`config.mk`:
```
export PLATFORM = asap7
export DESIGN_NAME = bitrev_delay
export DESIGN_NICKNAME = d
export VERILOG_FILES = /design/src/rtl/bitrev_delay.sv
export SDC_FILE = /design/constraint.sdc
export NUM_CORES = 1
export LEC_CHECK = 0
export BUFFER_PORTS_ARGS = -buffer_cell BUFx4_ASAP7_75t_R
export CORE_AREA = 1 1 5.1 5.3
export CORNER = TC
export DETAILED_ROUTE_END_ITERATION = 6
export DIE_AREA = 0 0 6.1 6.3
export GPL_TIMING_DRIVEN = 0
export MAX_ROUTING_LAYER = M5
export PLACE_DENSITY = 0.59
export SETUP_SLACK_MARGIN = 40.0
export SLEW_MARGIN = 20
export SYNTH_ARGS = -nofsm -noshare
export SYNTH_HDL_FRONTEND = slang
export SYNTH_SLANG_ARGS = --single-unit
```
`constraint.sdc`:
```
# times in ps, capacitances in fF
create_clock -name clk -period 130 [get_ports clk]
set_input_delay 26 -clock clk [delete_from_list [all_inputs] [get_ports clk]]
set_output_delay 26 -clock clk [all_outputs]
set_load 2 [all_outputs]
```
`src/rtl/bitrev_delay.sv`:
```
// LAT-deep shift register carrying {valid, data} for latency-aligned compares.
module bitrev_delay #(
  parameter int unsigned W   = 8,
  parameter int unsigned LAT = 1
) (
  input  logic         clk,
  input  logic         rst,
  input  logic         flush,
  input  logic         in_valid,
  input  logic [W-1:0] in_data,
  output logic         out_valid,
  output logic [W-1:0] out_data
);

  localparam int unsigned DW = W + 1;

  if (LAT == 0) begin : g_bypass
    // Zero latency: the compare sees the current word directly.
    logic unused_c;
    assign unused_c  = ^{clk, rst, flush};
    assign out_valid = in_valid;
    assign out_data  = in_data;
  end else begin : g_pipe
    localparam int unsigned PW = LAT * DW;
    logic [PW-1:0] pipe;

    // Newest entry enters at the bottom, oldest leaves from the top.
    always_ff @(posedge clk or posedge rst) begin
      if (rst)        pipe <= '0;
      else if (flush) pipe <= '0;
      else            pipe <= PW'({pipe, in_valid, in_data});
    end

    assign {out_valid, out_data} = pipe[PW-1 -: DW];
  end

endmodule

```
### After elaboration in Yosys (flattened, before gate mapping)

Cells that the tools add are included.

| word-level totals | value |
|---|---|
| output and inout bits | 9 |
| word-level logic and storage cells | 2 |
| register bits after elaboration | 9 |
| input bits | 12 |

| operators by class | value |
|---|---|
| mux-type cells | 1 |

Operator list:

| kind | number |
|---|---|
| $mux 9 | 1 |

### Longest topological paths before layout

Gate-level depths: netlist of the first run.

| logic depth | value |
|---|---|
| depth after elaboration | 1 |
| depth in mapped cells | 2 |

### Worst setup path after synthesis of the first run

Ideal clock, no wire load.

| path | value |
|---|---|
| path type | reg2out |
| start | register g_pipe.pipe[0] |
| end | output out_data[0] |
| cell stages (with the launch flop) | 2 |
| buffers on the path | 0 |
| data required time | 104.0 ps |
| arrival | 67.4 ps |
| slack | 36.6 ps |
| cell sequence | DFFASRHQNx1 -> INVx1 |

RTL lines:

| element | line | RTL |
|---|---|---|
| start: declaration | 25 | `logic [PW-1:0] pipe;` |
| start signal: assignment | 31 | `else pipe <= PW'({pipe, in_valid, in_data});` |
| end: declaration | 12 | `output logic [W-1:0] out_data` |

No word-level cell between the ends.

### Worst setup path after layout of the first run

| path | value |
|---|---|
| start | register g_pipe.pipe[6] |
| end | output out_data[6] |

No word-level cell between the ends.

==> results_tabular.tex, run 1 <==
\begin{tabular}{lr}
\hline
Metric & Value \\
\hline
\multicolumn{2}{l}{\textbf{Finish}} \\
Seq. cell area & 3.41 sq um \\
Antenna cells & 0 \\
Utilization after layout & 0.524 \\
Registers with the highest flip-flop counts & g\_pipe.pipe x9 \\
Nets & 75 \\
Synth-to-Final Area Change & 80.1\% \\
Filler Cell Count & 101 \\
Flip-flop count of the largest register, all copies and words added & 9 \\
Post-Layout Cell Count & 92 \\
Area used by multi-input combinational logic & 0.787 sq um \\
Top register by number of flip-flops & g\_pipe.pipe \\
Share of final-layout standard cells stronger than drive strength 1 & 0.548 \\
\multicolumn{2}{l}{\textbf{Route}} \\
Vias per inst & 3.55 \\
Remaining number of nets flagged by the antenna check after routing & 0 \\
Via Count & 327 \\
Post-route DRC violation count & 0 \\
Total iterations of the first detailed-routing run & 1 \\
Drt first-iter violations & 0 \\
Routed wirelength normalized by instance count & 0.837 microns \\
Total routed wirelength & 77 microns \\
\multicolumn{2}{l}{\textbf{Global route}} \\
Largest net degree at the start of global routing & 10 \\
Number of global-route vias before repair & 365 \\
All-Layer GR Usage & 0.0389 \\
GRT overflow & 0 \\
Wire length of the first global-routing pass & 137 microns \\
\multicolumn{2}{l}{\textbf{CTS}} \\
Sink count of the clock tree & 9 \\
CTS clock-pin slew for the worst setup and hold paths & 19 ps \\
\# resized after CTS & 9 \\
Setup Fix Bufs, Post-CTS & 0 \\
Clock H-tree levels & 1 \\
Clock Path Buffers & 2 \\
Clock Tree Root & BUFx2\_ASAP7\_75t\_R \\
Clock tree from TritonCTS & built \\
Number of buffers added to fix hold violations after cts & 0 \\
Total CTS buffers & 3 \\
\multicolumn{2}{l}{\textbf{Logic synthesis}} \\
Portion of synthesized cell area occupied by the leading cell type & 0.716 \\
Most used flip-flop cell after synthesis & DFFASRHQNx1\_ASAP7\_75t\_R \\
Cell type contributing the most total cell area after synthesis & DFFASRHQNx1\_ASAP7\_75t\_R \\
Cell area after technology mapping & 4.77 sq um \\
Top cells by instance count after synthesis & INVx1\_ASAP7\_75t\_R (10), AND2x2\_ASAP7\_75t\_R (9), DFFASRHQNx1\_ASAP7\_75t\_R (9) \\
Count of distinct cell types in the synthesized netlist & 5 \\
Flip-flop and latch count after synthesis & 9 \\
Main area contributors after synthesis & DFFASRHQNx1\_ASAP7\_75t\_R (72\%), AND2x2\_ASAP7\_75t\_R (17\%), INVx1\_ASAP7\_75t\_R (9.2\%) \\
Ys async rst share & 1.00 \\
Sequential-to-total area share from yosys stat & 0.716 \\
Synthesized area per cell & 0.159 sq um \\
Count of yosys warnings during synthesis & 1 \\
Count leader, synth & INVx1\_ASAP7\_75t\_R \\
Number of cells produced by synthesis & 30 \\
\multicolumn{2}{l}{\textbf{Die}} \\
Die W & 6.10 microns \\
Total core area & 16.4 sq um \\
Die height & 6.30 microns \\
Effective utilization at floorplan & 0.291 \\
Number of placement rows & 15 \\
Die Outline Area & 38.4 sq um \\
I/O pin total & 21 \\
\multicolumn{2}{l}{\textbf{Timing}} \\
Endpoints failing setup & 9 \\
Unrepaired setup endpoints after global routing & true \\
Final worst path period need & 154 ps \\
Final Slew Violations & 0 \\
Total negative slack & -208 ps \\
Final cycle utilization of the critical path & 1.18 \\
Worst Tran Pin Value & 73.9 ps \\
Hold Worst Slack & 7.08 ps \\
Crit path setup slack, layout & -23.8 ps \\
Fin. Hold Viols & 0 \\
Max frequency & 6.50 GHz \\
Worst max-slew margin expressed relative to the limit & 0.769 \\
\multicolumn{2}{l}{\textbf{Critical path}} \\
Type of the worst setup path & flip-flop to output port \\
Max Fanout on Critical Path & 1 \\
Worst endpoint data arrival time & 128 ps \\
Sort of element at the end of the critical path & output port \\
Critical Path Start Type & flip-flop \\
CP Data Required Time & 104 ps \\
Startpoint of the most critical setup path & g\_pipe.pipe[6] \\
\multicolumn{2}{l}{\textbf{Power}} \\
Power per cell area & 20700 nW/um\^{}2 \\
Worst ir drop on vdd & 4.59 mV \\
Leakage power summed over all cells & 0.00602 uW \\
\multicolumn{2}{l}{\textbf{Placement}} \\
Weighted congestion at the end of routability-driven global placement & 0.477 \\
Number of I/O port buffers & 20 \\
Instance count after placement with tap cells included & 88 \\
Pre-CTS WS & 16.5 ps \\
HPWL after detailed placement & 68 microns \\
\multicolumn{2}{l}{\textbf{Job}} \\
Total of max-cap violations & 0 \\
\multicolumn{2}{l}{\textbf{Hold path}} \\
Min-Delay Path Class & primary input to asynchronous set/reset pin \\
\multicolumn{2}{l}{\textbf{Status}} \\
Violated checks & negative setup slack \\
Run status & complete, but fails checks \\
\hline
\end{tabular}
-- metrics by stage --
stage          power (uW)  instance area (sq um)
2_1_floorplan        76.5                   5.12
3_3_place_gp         93.6                   8.03
3_5_place_dp         94.0                   8.03
4_1_cts               179                   8.59
5_1_grt               183                   8.59
6_report              178                   8.59
-- per-layer routing --
layer | up-vias | track usage | wire (microns)
M1 | 132 | - | -
M2 | 158 | 0.0468 | 23
M3 | 23 | 0.0561 | 34
M4 | 14 | 0.0115 | 9
M5 | 0 | 0.0337 | 9
M6 | 0 | - | 0
M7 | - | - | 0
-- layout make-up --
type	count	area share
timing repair buffer	20	0.253
inverter	11	0.0611
clock buffer	4	0.0492
tap	30	0.102
sequential	9	0.397
tie	9	0.0458
multi-input combinational	9	0.0917
-- worst max-delay path: stages, from the launching register on --
cell	delay [ps]
DFFASRHQNx1_ASAP7_75t_R	57
INVx1_ASAP7_75t_R	13
BUFx4f_ASAP7_75t_R	19
-- power breakdown --
group | switching (uW) | leakage, uW | internal, uW | total [uW]
clock | 28.9 | 0.000512 | 55.7 | 84.6
sequential | 1.13 | 0.00146 | 61.1 | 62.3
combinational | 12.5 | 0.00405 | 18.5 | 31.0
total | 42.5 | 0.00602 | 135 | 178
-- cell usage in the layout, fill, tap and decap left out --
cell type / n
AND2x2_ASAP7_75t_R: 9
BUFx10_ASAP7_75t_R: 1
BUFx2_ASAP7_75t_R: 3
BUFx4_ASAP7_75t_R: 11
BUFx4f_ASAP7_75t_R: 9
DFFASRHQNx1_ASAP7_75t_R: 9
INVx1_ASAP7_75t_R: 10
INVx4_ASAP7_75t_R: 1
TIEHIx1_ASAP7_75t_R: 9
-- final timing paths --
check | to | cells after the start
max | out_data[6] | 2
min | g_pipe.pipe[7] | 2
max in group asynchronous | g_pipe.pipe[5] | 2
min in group clk | g_pipe.pipe[1] | 2
-- kinds of logic after synthesis --
logic type / count (synthesis) / synth area share
buf+inv: 11 / 0.110
simple gates: 9 / 0.165
other cells: 1 / 0.00917
flops: 9 / 0.716
(Power assumes the default switching activity.)
==> run 2: changes to the inputs <==
--- a/config.mk
+++ b/config.mk
@@ -12,7 +12,7 @@
 export DIE_AREA = 0 0 6.1 6.3
 export GPL_TIMING_DRIVEN = 0
 export MAX_ROUTING_LAYER = M5
-export PLACE_DENSITY = 0.59
+export PLACE_DENSITY = 0.61
 export SETUP_SLACK_MARGIN = 40.0
 export SLEW_MARGIN = 20
 export SYNTH_ARGS = -nofsm -noshare
==> constraint.sdc (replaced) <==
# times in ps, capacitances in fF
create_clock -name clk -period 140 [get_ports clk]
set_input_delay 28 -clock clk [delete_from_list [all_inputs] [get_ports clk]]
set_output_delay 28 -clock clk [all_outputs]
set_load 2 [all_outputs]
==> results_tabular.tex, run 2 (synthesis results as in run 1) <==
\begin{tabular}{lr}
\hline
Metric & Value \\
\hline
\multicolumn{2}{l}{\textbf{Critical path}} \\
Type of the worst setup path & flip-flop to output port (unchanged) \\
Max Fanout on Critical Path & 1 (unchanged) \\
Sort of element at the end of the critical path & output port (unchanged) \\
Critical Path Start Type & flip-flop (unchanged) \\
CP Data Required Time & 112 ps (was 104 ps) \\
Worst endpoint data arrival time & 131 ps (was 128 ps) \\
\multicolumn{2}{l}{\textbf{Die}} \\
Number of placement rows & 15 (unchanged) \\
Die height & 6.30 microns (unchanged) \\
Effective utilization at floorplan & 0.291 (unchanged) \\
Die W & 6.10 microns (unchanged) \\
I/O pin total & 21 (unchanged) \\
Total core area & 16.4 sq um (unchanged) \\
Die Outline Area & 38.4 sq um (unchanged) \\
\multicolumn{2}{l}{\textbf{Finish}} \\
Share of final-layout standard cells stronger than drive strength 1 & 0.548 (unchanged) \\
Post-Layout Cell Count & 92 (unchanged) \\
Top register by number of flip-flops & g\_pipe.pipe (unchanged) \\
Commonest non-fill, non-tap cells in the layout & BUFx4\_ASAP7\_75t\_R (11), INVx1\_ASAP7\_75t\_R (10) (unchanged) \\
Filler Cell Count & 87 (was 101) \\
Leading cell type in the layout, fill and taps excluded & BUFx4\_ASAP7\_75t\_R (unchanged) \\
Registers with the highest flip-flop counts & g\_pipe.pipe x9 (unchanged) \\
Synth-to-Final Area Change & 77.4\% (was 80.1\%) \\
Flip-flop count of the largest register, all copies and words added & 9 (unchanged) \\
Antenna cells & 0 (unchanged) \\
Nets & 75 (unchanged) \\
\multicolumn{2}{l}{\textbf{Hold path}} \\
Min-Delay Path Class & primary input to asynchronous set/reset pin (unchanged) \\
\multicolumn{2}{l}{\textbf{Timing}} \\
Crit path setup slack, layout & -18.9 ps (was -23.8 ps) \\
Endpoints failing setup & 9 (unchanged) \\
Worst max-slew margin expressed relative to the limit & 0.779 (was 0.769) \\
Unrepaired setup endpoints after global routing & true (unchanged) \\
Max frequency & 6.29 GHz \\
Final worst path period need & 159 ps \\
Hold Worst Slack & 7.61 ps (was 7.08 ps) \\
Worst Tran Pin Value & 70.8 ps (was 73.9 ps) \\
Final Slew Violations & 0 (unchanged) \\
Final cycle utilization of the critical path & 1.14 \\
Fin. Hold Viols & 0 (unchanged) \\
\multicolumn{2}{l}{\textbf{Route}} \\
Total routed wirelength & 83 microns (was 77 microns) \\
Routed wirelength normalized by instance count & 0.902 microns (was 0.837 microns) \\
M4 layer wire length in the routed design & 7 microns (was 9 microns) \\
Total routed wire length on the M2 layer & 20 microns (was 23 microns) \\
M3 wirelength from detailed routing & 42 microns (was 34 microns) \\
Drt first-iter violations & 2 (was 0) \\
Remaining number of nets flagged by the antenna check after routing & 0 (unchanged) \\
Total iterations of the first detailed-routing run & 2 (was 1) \\
Vias per inst & 3.52 (was 3.55) \\
Via Count & 324 (was 327) \\
Post-route DRC violation count & 0 (unchanged) \\
\multicolumn{2}{l}{\textbf{CTS}} \\
CTS clock-pin slew for the worst setup and hold paths & 18 ps (was 19 ps) \\
Clock tree from TritonCTS & built (unchanged) \\
Setup Fix Bufs, Post-CTS & 0 (unchanged) \\
Clock Path Buffers & 2 (unchanged) \\
Number of buffers added to fix hold violations after cts & 0 (unchanged) \\
Clock Tree Root & BUFx2\_ASAP7\_75t\_R (unchanged) \\
Total CTS buffers & 3 (unchanged) \\
Clock H-tree levels & 1 (unchanged) \\
Sink count of the clock tree & 9 (unchanged) \\
\multicolumn{2}{l}{\textbf{Job}} \\
Total of max-cap violations & 0 (unchanged) \\
\multicolumn{2}{l}{\textbf{Power}} \\
Leakage power summed over all cells & 0.00578 uW (was 0.00602 uW) \\
Clock network power share & 0.386 (was 0.476) \\
Final Power & 141 uW (was 178 uW) \\
Switching power total & 38.5 uW (was 42.5 uW) \\
Total internal power & 103 uW (was 135 uW) \\
Worst ir drop on vdd & 4.96 mV (was 4.59 mV) \\
Combinational Power Share & 0.204 (was 0.174) \\
Power per cell area & 16700 nW/um\^{}2 (was 20700 nW/um\^{}2) \\
Switching power as a share of total power & 0.272 (was 0.239) \\
Sequential fraction of design power & 0.410 (was 0.350) \\
\multicolumn{2}{l}{\textbf{Global route}} \\
Wire length of the first global-routing pass & 148 microns (was 137 microns) \\
All-Layer GR Usage & 0.0430 (was 0.0389) \\
Number of global-route vias before repair & 356 (was 365) \\
M4 Use GR & 0.0183 (was 0.0115) \\
M3 Resource Use GR & 0.0667 (was 0.0561) \\
Largest net degree at the start of global routing & 10 (unchanged) \\
Grt peak-use layer & M3 (unchanged) \\
M2 global-route usage & 0.0449 (was 0.0468) \\
GRT overflow & 0 (unchanged) \\
\multicolumn{2}{l}{\textbf{Status}} \\
Run status & complete, but fails checks (unchanged) \\
Violated checks & negative setup slack (unchanged) \\
\multicolumn{2}{l}{\textbf{Placement}} \\
Number of I/O port buffers & 20 (unchanged) \\
HPWL after detailed placement & 68.5 microns (was 68 microns) \\
Instance count after placement with tap cells included & 88 (unchanged) \\
Weighted congestion at the end of routability-driven global placement & 0.512 (was 0.477) \\
\hline
\end{tabular}
-- run 2: cell count changes in the layout (fill, tap and decap cells not counted) --
cell	delta
BUFx10_ASAP7_75t_R	-1
BUFx2_ASAP7_75t_R	+1
-- run 2: per-layer routing --
metal,vias up,part of all wire
M7,-,0
M6,0,0
M5,0,0.14
M4,15,0.084
M3,26,0.51
M2,151,0.24
M1,132,-
-- run 2: power groups by stage --
stage          Sequential [uW]  Clock, uW  Combinational (uW)
5_1_grt                   58.0       58.4                30.4
6_report                  58.0       54.6                28.8
4_1_cts                   58.0       55.6                29.1
3_3_place_gp              59.2          0                27.8
3_5_place_dp              59.2          0                28.1
2_1_floorplan             59.1          0                12.0
-- run 2: cell type report --
cell class                 instances  area [sq um]  area share
sequential                         9          3.41       0.403
timing repair buffer              20          2.17       0.257
tap                               30         0.875       0.103
multi-input combinational          9         0.787      0.0931
inverter                          11         0.525      0.0621
tie                                9         0.394      0.0466
clock buffer                       4         0.292      0.0345
-- run 2: how the worst max path moves through the flow --
stage | startpoint | endpoint | slack, ps | cells past startpoint
2_1_floorplan | g_pipe.pipe[0] | out_data[0] | 45 | 1
3_3_place_gp | g_pipe.pipe[2] | out_data[2] | 25 | 2
3_5_place_dp | g_pipe.pipe[2] | out_data[2] | 24 | 2
4_1_cts | g_pipe.pipe[6] | out_data[6] | -20 | 2
5_1_grt | g_pipe.pipe[6] | out_data[6] | -24 | 2
6_report | g_pipe.pipe[6] | out_data[6] | -19 | 2
-- run 2: per-stage QoR --
| stage | instance area (sq um) | setup TNS [ps] | util | setup slack, ps |
|---|---|---|---|---|
| 6_report | 8.46 | -134 | 0.516 | -18.9 |
| 3_5_place_dp | 8.03 | 0 | 0.490 | 24.3 |
| 3_3_place_gp | 8.03 | 0 | 0.490 | 24.6 |
| 4_1_cts | 8.46 | -144 | 0.516 | -20.5 |
| 5_1_grt | 8.46 | -183 | 0.516 | -24.1 |
| 2_1_floorplan | 5.12 | 0 | - | 44.6 |
-- run 2: repair_timing --
action,in CTS,in global routing
endpoints found under the hold margin,0,0
setup endpoints to repair,9,9
gates resized for setup,9,0
-- run 2: critical path, cell delays in order (launching register included) --
cell and delay [ps]:
DFFASRHQNx1_ASAP7_75t_R 59, INVx1_ASAP7_75t_R 14, BUFx4f_ASAP7_75t_R 19
==> run 3: changes to the inputs <==
==> constraint.sdc (replaced) <==
# times in ps, capacitances in fF
create_clock -name clk -period 140 [get_ports clk]
set_input_delay 28 -clock clk [delete_from_list [all_inputs] [get_ports clk]]
set_output_delay 28 -clock clk [all_outputs]
set_load 10 [all_outputs]
==> results_tabular.tex, run 3 (synthesis results as in run 1) <==
\begin{tabular}{lr}
\hline
Metric & Value \\
\hline
\multicolumn{2}{l}{\textbf{Route}} \\
Total routed wirelength & 76 microns (was 83 microns) \\
Drt first-iter violations & 7 (was 2) \\
Routed wirelength normalized by instance count & 0.826 microns (was 0.902 microns) \\
Total iterations of the first detailed-routing run & 2 (unchanged) \\
Total routed wire length on the M2 layer & 23 microns (was 20 microns) \\
Via Count & 319 (was 324) \\
M3 wirelength from detailed routing & 33 microns (was 42 microns) \\
Remaining number of nets flagged by the antenna check after routing & 0 (unchanged) \\
M4 layer wire length in the routed design & 8 microns (was 7 microns) \\
Top layer in use & M5 (unchanged) \\
Post-route DRC violation count & 0 (unchanged) \\
Vias per inst & 3.47 (was 3.52) \\
\multicolumn{2}{l}{\textbf{Timing}} \\
Final Slew Violations & 0 (unchanged) \\
Unrepaired setup endpoints after global routing & true (unchanged) \\
Worst Tran Pin Value & 72.3 ps (was 70.8 ps) \\
Fin. Hold Viols & 0 (unchanged) \\
Endpoints failing setup & 9 (unchanged) \\
Crit path setup slack, layout & -24.8 ps (was -18.9 ps) \\
Max frequency & 6.07 GHz (was 6.29 GHz) \\
Final worst path period need & 165 ps (was 159 ps) \\
Final cycle utilization of the critical path & 1.18 (was 1.14) \\
Worst max-slew margin expressed relative to the limit & 0.774 (was 0.779) \\
\multicolumn{2}{l}{\textbf{Hold path}} \\
Min-Delay Path Class & primary input to asynchronous set/reset pin (unchanged) \\
\multicolumn{2}{l}{\textbf{CTS}} \\
Clock H-tree levels & 1 (unchanged) \\
Clock tree from TritonCTS & built (unchanged) \\
Clock Tree Root & BUFx2\_ASAP7\_75t\_R (unchanged) \\
Clock Path Buffers & 2 (unchanged) \\
Sink count of the clock tree & 9 (unchanged) \\
CTS clock-pin slew for the worst setup and hold paths & 17 ps (was 18 ps) \\
Total CTS buffers & 3 (unchanged) \\
\multicolumn{2}{l}{\textbf{Power}} \\
Power per cell area & 17700 nW/um\^{}2 (was 16700 nW/um\^{}2) \\
Final Power & 159 uW (was 141 uW) \\
Leakage power summed over all cells & 0.00709 uW (was 0.00578 uW) \\
Worst ir drop on vdd & 4.51 mV (was 4.96 mV) \\
\multicolumn{2}{l}{\textbf{Critical path}} \\
Sort of element at the end of the critical path & output port (unchanged) \\
CP Data Required Time & 112 ps (about the same) \\
Worst endpoint data arrival time & 137 ps (was 131 ps) \\
CP max stage delay & 65 ps (was 59 ps) \\
Type of the worst setup path & flip-flop to output port (unchanged) \\
Critical Path Start Type & flip-flop (unchanged) \\
Max Fanout on Critical Path & 1 (unchanged) \\
List of cells traversed by the critical path & INVx3 -> BUFx6f (was INVx1 -> BUFx4f) \\
Slowest cell on crit path & DFFASRHQNx1\_ASAP7\_75t\_R (unchanged) \\
\multicolumn{2}{l}{\textbf{Status}} \\
Run status & complete, but fails checks (unchanged) \\
Violated checks & negative setup slack (unchanged) \\
\multicolumn{2}{l}{\textbf{Finish}} \\
Antenna cells & 0 (unchanged) \\
Registers with the highest flip-flop counts & g\_pipe.pipe x9 (unchanged) \\
Leading cell type in the layout, fill and taps excluded & BUFx4\_ASAP7\_75t\_R (unchanged) \\
Top register by number of flip-flops & g\_pipe.pipe (unchanged) \\
Area used by multi-input combinational logic & 0.787 sq um (unchanged) \\
Share of final-layout standard cells stronger than drive strength 1 & 0.694 (was 0.548) \\
Post-Layout Cell Count & 92 (unchanged) \\
Synth-to-Final Area Change & 88.4\% (was 77.4\%) \\
Filler Cell Count & 93 (was 87) \\
Nets & 75 (unchanged) \\
Flip-flop count of the largest register, all copies and words added & 9 (unchanged) \\
Seq. cell area & 3.41 sq um (unchanged) \\
Utilization after layout & 0.548 (was 0.516) \\
\multicolumn{2}{l}{\textbf{Die}} \\
Number of placement rows & 15 (unchanged) \\
Total core area & 16.4 sq um (unchanged) \\
Die height & 6.30 microns (unchanged) \\
Die W & 6.10 microns (unchanged) \\
Effective utilization at floorplan & 0.291 (unchanged) \\
Die Outline Area & 38.4 sq um (unchanged) \\
I/O pin total & 21 (unchanged) \\
\multicolumn{2}{l}{\textbf{Global route}} \\
GRT overflow & 0 (unchanged) \\
Largest net degree at the start of global routing & 10 (unchanged) \\
Number of global-route vias before repair & 361 (was 356) \\
Wire length of the first global-routing pass & 132 microns (was 148 microns) \\
All-Layer GR Usage & 0.0385 (was 0.0430) \\
\multicolumn{2}{l}{\textbf{Placement}} \\
Number of I/O port buffers & 20 (unchanged) \\
Weighted congestion at the end of routability-driven global placement & 0.479 (was 0.512) \\
HPWL after detailed placement & 65.4 microns (was 68.5 microns) \\
Instance count after placement with tap cells included & 88 (unchanged) \\
Pre-CTS WS & 8.31 ps (was 24.3 ps) \\
\multicolumn{2}{l}{\textbf{Job}} \\
Total of max-cap violations & 0 (unchanged) \\
\hline
\end{tabular}
-- run 3: worst paths after layout --
check | from | endpoint | slack (ps) | depth (start not counted)
worst max-delay path | g_pipe.pipe[5] | out_data[5] | -25 | 2
max in group asynchronous | rst | g_pipe.pipe[6] | 111 | 2
min in group clk | in_data[2] | g_pipe.pipe[2] | 15 | 2
worst min-delay path | rst | g_pipe.pipe[5] | 9 | 2
-- run 3: layout make-up --
class,instances,area share
Tie cell,9,0.0438
Tap cell,30,0.0974
Timing Repair Buffer,20,0.271
Inverter,11,0.0877
Sequential cell,9,0.380
Multi-Input combinational cell,9,0.0877
Clock buffer,4,0.0325
-- run 3: timing repair --
action,4_1_cts,5_1_grt
endpoints found under the setup margin,9,9
gates resized for setup,18,0
cloned,0,0
hold buffers,0,0
setup buffers,0,0
-- run 3: through the flow --
stage / cell area [sq um] / TNS, ps / hold slack, ps
floorplan: 5.38 / 0 / 25.6
global placement: 8.30 / 0 / 53.7
detailed placement: 8.30 / 0 / 54.1
CTS: 8.98 / -227 / 10.2
global route: 8.98 / -263 / 10.0
finish: 8.98 / -219 / 9.46
-- run 3: routing by layer --
| layer | track usage | up-vias |
|---|---|---|
| M3 | 0.0521 | 23 |
| M6 | - | 0 |
| M4 | 0.0149 | 10 |
| M5 | 0.0370 | 0 |
| M7 | - | - |
| M1 | - | 132 |
| M2 | 0.0439 | 154 |
-- run 3: critical path: cells and delay by family, from the launching register on --
family	cells	cell delay [ps]
DFF	1	65
buffers and inverters	2	33
-- run 3: power breakdown --
group	switching, uW	internal, uW	total [uW]
clock network	24.8	28.8	53.6
logic	24.4	21.0	45.5
registers	2.84	56.9	59.7
total	52.0	107	159
